File: config.mk
export PLATFORM = ihp-sg13g2
export DESIGN_NAME = led_shift_sequencer_flat
export DESIGN_NICKNAME = d
export VERILOG_FILES = /design/src/rtl/led_shift_sequencer_if.sv /design/src/rtl/led_shift_sequencer.sv /design/src/flat_wrapper.sv
export SDC_FILE = /design/constraint.sdc
export NUM_CORES = 1
export LEC_CHECK = 0
export ABC_CLOCK_PERIOD_IN_PS = 3350
export BUFFER_PORTS_ARGS = -buffer_cell sg13g2_buf_4
export CAP_MARGIN = 20
export CORE_MARGIN = 20
export CORE_UTILIZATION = 35
export CTS_CLUSTER_DIAMETER = 100
export DETAILED_ROUTE_END_ITERATION = 7
export GPL_ROUTABILITY_DRIVEN = 1
export PLACE_DENSITY = 0.63
export RECOVER_POWER = 100
export SETUP_SLACK_MARGIN = 0.5
export SYNTH_ARGS = -nofsm -noshare
export SYNTH_HDL_FRONTEND = slang
export SYNTH_SLANG_ARGS = --single-unit
File: constraint.sdc
create_clock -name CLK -period 3.35 [get_ports CLK]
set_input_delay 0.1675 -clock CLK [delete_from_list [all_inputs] [get_ports CLK]]
set_output_delay 0.1675 -clock CLK [all_outputs]
set_load 0.03 [all_outputs]
File: src/rtl/led_shift_sequencer_if.sv
// led_shift_sequencer_if: control inputs and shift-register strobes between the sequencer and the LED datapath
interface led_shift_sequencer_if #(
   parameter int WIDTH = 8
);
   logic             sw;
   logic             start;
   logic [1:0]       mode;
   logic             dir;
   logic [WIDTH-1:0] seed;
   logic [WIDTH-1:0] sr_q;
   logic             sr_load;
   logic [WIDTH-1:0] sr_data;
   logic             sr_shift;
   logic             sr_dir;
   logic             sr_ser_in;
   logic             tick;
   logic             busy;
   modport master (
      input  sw, start, mode, dir, seed, sr_q,
      output sr_load, sr_data, sr_shift, sr_dir, sr_ser_in, tick, busy
   );
   modport slave (
      output sw, start, mode, dir, seed, sr_q,
      input  sr_load, sr_data, sr_shift, sr_dir, sr_ser_in, tick, busy
   );
endinterface

File: src/rtl/led_shift_sequencer.sv
// led_shift_sequencer: prescaled tick generator issuing load/shift strobes to an LED shift register
module led_shift_sequencer #(
   parameter int WIDTH    = 8,
   parameter int TICK_DIV = 12500000,
   parameter int CNT_W    = 24
) (
   input logic                   CLK,
   input logic                   reset,
   led_shift_sequencer_if.master bus
);
   typedef enum logic [1:0] {IDLE, LOAD, RUN, PAUSE} state_t;
   localparam logic [CNT_W-1:0] LAST = CNT_W'(TICK_DIV - 1);
   state_t           state;
   logic [CNT_W-1:0] cnt;
   logic             dir_q, live, term, eff, refill, ser;
   always_comb begin
      live   = (state == RUN || state == PAUSE) && bus.sw;
      term   = live && cnt == LAST;
      eff    = bus.mode == 2'b10 ? dir_q ^ (dir_q ? bus.sr_q[WIDTH-1] : bus.sr_q[0]) : bus.dir;
      refill = bus.mode == 2'b01 && bus.sr_q == '0;
      ser    = bus.mode == 2'b01 ? 1'b0 : eff ? bus.sr_q[WIDTH-1] : bus.sr_q[0];
   end
   always_ff @(posedge CLK or posedge reset) begin
      if (reset) begin
         state         <= IDLE;
         cnt           <= '0;
         dir_q         <= 1'b0;
         bus.sr_load   <= 1'b0;
         bus.sr_data   <= '0;
         bus.sr_shift  <= 1'b0;
         bus.sr_dir    <= 1'b0;
         bus.sr_ser_in <= 1'b0;
         bus.tick      <= 1'b0;
         bus.busy      <= 1'b0;
      end else begin
         bus.sr_load   <= 1'b0;
         bus.sr_data   <= '0;
         bus.sr_shift  <= 1'b0;
         bus.sr_dir    <= 1'b0;
         bus.sr_ser_in <= 1'b0;
         bus.tick      <= 1'b0;
         bus.busy      <= bus.start || state != IDLE;
         if (bus.start) begin
            state       <= LOAD;
            cnt         <= '0;
            bus.sr_load <= 1'b1;
            bus.sr_data <= bus.seed;
         end else if (state == LOAD) begin
            // the load cycle is the first prescaler cycle, so the first shift lands TICK_DIV after it
            state <= bus.sw ? RUN : PAUSE;
            cnt   <= CNT_W'(1);
            dir_q <= bus.dir;
         end else if (state != IDLE) begin
            state <= bus.sw ? RUN : PAUSE;
            if (live) cnt <= term ? '0 : cnt + CNT_W'(1);
            if (term) begin
               bus.tick <= 1'b1;
               if (bus.mode != 2'b11) begin
                  dir_q         <= eff;
                  bus.sr_load   <= refill;
                  bus.sr_data   <= refill ? bus.seed : '0;
                  bus.sr_shift  <= !refill;
                  bus.sr_dir    <= !refill && eff;
                  bus.sr_ser_in <= !refill && ser;
               end
            end
         end
      end
   end
endmodule

File: src/flat_wrapper.sv
// flat-port wrapper written by rule: the top's interface ports become plain ports
module led_shift_sequencer_flat 
#(
   parameter int WIDTH    = 8,
   parameter int TICK_DIV = 12500000,
   parameter int CNT_W    = 24
)
  (CLK, reset, bus_sw, bus_start, bus_mode, bus_dir, bus_seed, bus_sr_q, bus_sr_load, bus_sr_data, bus_sr_shift, bus_sr_dir, bus_sr_ser_in, bus_tick, bus_busy);
  led_shift_sequencer_if #(.WIDTH(WIDTH)) bus_i ();
  input logic CLK;
  input logic reset;
  input wire logic [$bits(bus_i.sw)-1:0] bus_sw;
  input wire logic [$bits(bus_i.start)-1:0] bus_start;
  input wire logic [$bits(bus_i.mode)-1:0] bus_mode;
  input wire logic [$bits(bus_i.dir)-1:0] bus_dir;
  input wire logic [$bits(bus_i.seed)-1:0] bus_seed;
  input wire logic [$bits(bus_i.sr_q)-1:0] bus_sr_q;
  output wire logic [$bits(bus_i.sr_load)-1:0] bus_sr_load;
  output wire logic [$bits(bus_i.sr_data)-1:0] bus_sr_data;
  output wire logic [$bits(bus_i.sr_shift)-1:0] bus_sr_shift;
  output wire logic [$bits(bus_i.sr_dir)-1:0] bus_sr_dir;
  output wire logic [$bits(bus_i.sr_ser_in)-1:0] bus_sr_ser_in;
  output wire logic [$bits(bus_i.tick)-1:0] bus_tick;
  output wire logic [$bits(bus_i.busy)-1:0] bus_busy;
  assign bus_i.sw = bus_sw;
  assign bus_i.start = bus_start;
  assign bus_i.mode = bus_mode;
  assign bus_i.dir = bus_dir;
  assign bus_i.seed = bus_seed;
  assign bus_i.sr_q = bus_sr_q;
  assign bus_sr_load = bus_i.sr_load;
  assign bus_sr_data = bus_i.sr_data;
  assign bus_sr_shift = bus_i.sr_shift;
  assign bus_sr_dir = bus_i.sr_dir;
  assign bus_sr_ser_in = bus_i.sr_ser_in;
  assign bus_tick = bus_i.tick;
  assign bus_busy = bus_i.busy;
  led_shift_sequencer #(.WIDTH(WIDTH), .TICK_DIV(TICK_DIV), .CNT_W(CNT_W)) u_core (.CLK(CLK), .reset(reset), .bus(bus_i));
endmodule
==> results.json <==
{
  "status": "finished, final reports clean",
  "tightest_slew_ns": 0.424,
  "wl_per_cell_um": 26.2,
  "num-nets-final": 317,
  "ys_types": 30,
  "cts_setup_buffers": 0,
  "cts_root_buf": "buf_4",
  "gp_congestion": 0.467,
  "wl_metal2_mm": 4.37,
  "p_seq_share_pct": 70.6,
  "clock_latency_ns": 0.24,
  "hold_viol": 0,
  "critPathCaptureType": "register",
  "cts-resized-gates": 0,
  "core-area_sq_um": 10900,
  "htree_levels": 3,
  "die_h_um": 147,
  "power.leakage_uw": 0.411,
  "cp.required_ns": 3.47,
  "worstPathArrival_ns": 1.80,
  "pre_cts_ws_ns": 1.82,
  "dieArea_sq_um": 21700,
  "cts.clk_slew.worst_paths_ns": 0.04,
  "postRouteAntennaNets": 0,
  "initial_core_util_pct": 36.9,
  "placed_cells": 283,
  "cts_max_path_buffers": 2,
  "internal-power_uw": 800,
  "track_usage_pct": 5.14,
  "antenna_found_initial": 0,
  "yosys_warnings": 1,
  "syn_area_per_cell_sq_um": 16.7,
  "synth_area_leaders": "dfrbpq_1 50%, nand4_1 6.5%, nand3_1 5.0%",
  "yosysMostFrequentCell": "dfrbpq_1",
  "area_growth_pct": 13.1,
  "numCtsBuffers": 9,
  "ys.flop_type": "dfrbpq_1",
  "drive_gt1_share_pct": 10.7,
  "grt_setup_unrepaired": "false",
  "drv_fanout": 0,
  "drt-initial-drc-count": 88,
  "fmax_mhz": 593,
  "vias": 1915,
  "finalCriticalPeriod_ns": 1.69,
  "tns_ns": 0,
  "cts_tree": "built",
  "drt_pre_antenna_iters": 4,
  "syn_inst": 242,
  "final_cells": 299,
  "cts.sinks": 41,
  "timing.final.ws_setup_ns": 1.66,
  "hold_path.class": "input port to register",
  "powerDensity_nw_per_um2": 209,
  "switchingPower_uw": 154,
  "p_comb_share_pct": 6.2,
  "diodes": 0,
  "wl_mm": 7.83,
  "setup_viol": 0,
  "swShare_pct": 16.2,
  "synth_seq_cells": 41,
  "peakVddDrop_v": 0.00222,
  "synth_area_sq_um": 4030,
  "worst-path-max-fanout": 8,
  "rows": 27,
  "grt_max_degree": 9,
  "ios": 37,
  "io_buffers": 36,
  "slew_headroom_pct": 83.1,
  "clock_skew_ns": 0.00904,
  "fin_util_pct": 41.7,
  "dpl.hpwl_mm": 6.07,
  "grt_pass1_vias": 1997,
  "pwr-share-clk_pct": 23.1,
  "grt.overflow.total": 0,
  "syn-num-nets": 265,
  "synth_top_area_cell": "dfrbpq_1",
  "die_x_um": 147,
  "metal3WireLength_mm": 3.29,
  "wl_metal4_um": 173,
  "reg2reg_setup_slack_ns": 1.66,
  "viasPerCell": 6.40,
  "grt_pass1_wl_mm": 12.5,
  "start_kind": "register",
  "maxCapViolCount": 0,
  "num_tap_cells": 0,
  "maxSlewViolCount": 0,
  "ys_seq_area_share_pct": 49.8,
  "synth_commonest_cells": "41 x dfrbpq_1, 24 x nand4_1, 24 x nor2_1",
  "crit_type": "register to register",
  "cts_hold_buf": 0,
  "synth_top_area_share_pct": 49.8,
  "fin_crit_sh_pct": 50.3,
  "fillerInstances": 694,
  "route.detailed.drc": 0
}
[cell families after synthesis]
logic type / share of synthesized area [%]
AOI/OAI and AO/OA: 4.90
xor gates and xnor gates: 3.60
buffers and inverters: 5.18
DFF: 49.8
muxes: 0.901
and+or+nand+nor: 35.6
[layout make-up]
cell class                 instances  area [sq um]  share of cell area, %
clock buffer                       9           131                   2.87
clock inverter                     7          38.1                  0.836
multi-input combinational        178          1780                   39.0
timing repair buffer              52           537                   11.8
sequential                        41          2010                   44.1
inverter                          12          65.3                   1.43
[cell usage in the layout, fill, tap and decap left out, drive strengths merged]
master       instances
buf                 60
dfrbpq              41
nor2                25
nand4               24
nand3               22
inv                 19
nand2               17
and2                15
nor4                13
nor3                10
a22oi                6
xor2                 6
nand3b               5
o21ai                5
a21oi                4
xnor2                4
a21o                 4
and3                 4
nor2b                3
and4                 3
or4                  3
nand2b               2
mux2                 2
or2                  1
dlygate4sd2          1
[critical path, stage by stage (launching register included)]
cell      delay, ns
dfrbpq_1       0.25
nand4_1        0.19
nor4_1         0.30
nand4_1        0.32
buf_1          0.19
buf_1          0.17
nand4_1        0.08
a22oi_1        0.07
[per-stage QoR]
step / instance area, sq um / total power [uW] / hold slack [ns]
4_1_cts: 4690 / 969 / 0.0636
3_5_place_dp: 4530 / 748 / 0.300
2_1_floorplan: 4030 / 715 / 0.250
6_report: 4560 / 955 / 0.0728
3_3_place_gp: 4530 / 747 / 0.297
5_1_grt: 4560 / 990 / 0.0468
[worst paths after layout]
kind	from	depth (start not counted)	endpoint
worst max-delay path	u_core.cnt[18]	7	u_core.cnt[11]
worst min-delay path	bus_start	2	u_core.state[1]
worst max register to register	u_core.cnt[18]	7	u_core.cnt[11]
worst min register to register	u_core.dir_q	2	u_core.dir_q
max in group asynchronous	reset	4	u_core.cnt[22]
min in group asynchronous	reset	2	u_core.cnt[21]
[per-layer routing]
layer,up-vias,track usage (%),share of wire [%]
Metal4,0,0,2.2
Metal5,-,0,0
Metal3,40,7.95,42
Metal2,863,13.3,56
Metal1,1012,-,-
[sequential cells by signal, summed over array words and instances (netlist names)]
| signal | count |
|---|---|
| u_core.bus.tick | 1 |
| u_core.cnt | 24 |
| u_core.state | 2 |
| u_core.bus.sr_load | 1 |
| u_core.dir_q | 1 |
| u_core.bus.busy | 1 |
| u_core.bus.sr_shift | 1 |
| u_core.bus.sr_dir | 1 |
| u_core.bus.sr_data | 8 |
| u_core.bus.sr_ser_in | 1 |
[power groups by stage]
stage	clock network [uW]	logic (uW)	registers, uW
after floorplan	0	27.6	688
after global placement	0	63.6	683
final	221	59.4	675
after detailed placement	0	64.3	684
after CTS	230	64.6	675
after global routing	250	65.8	674
No activity file was read; power rests on OpenSTA's default activity.
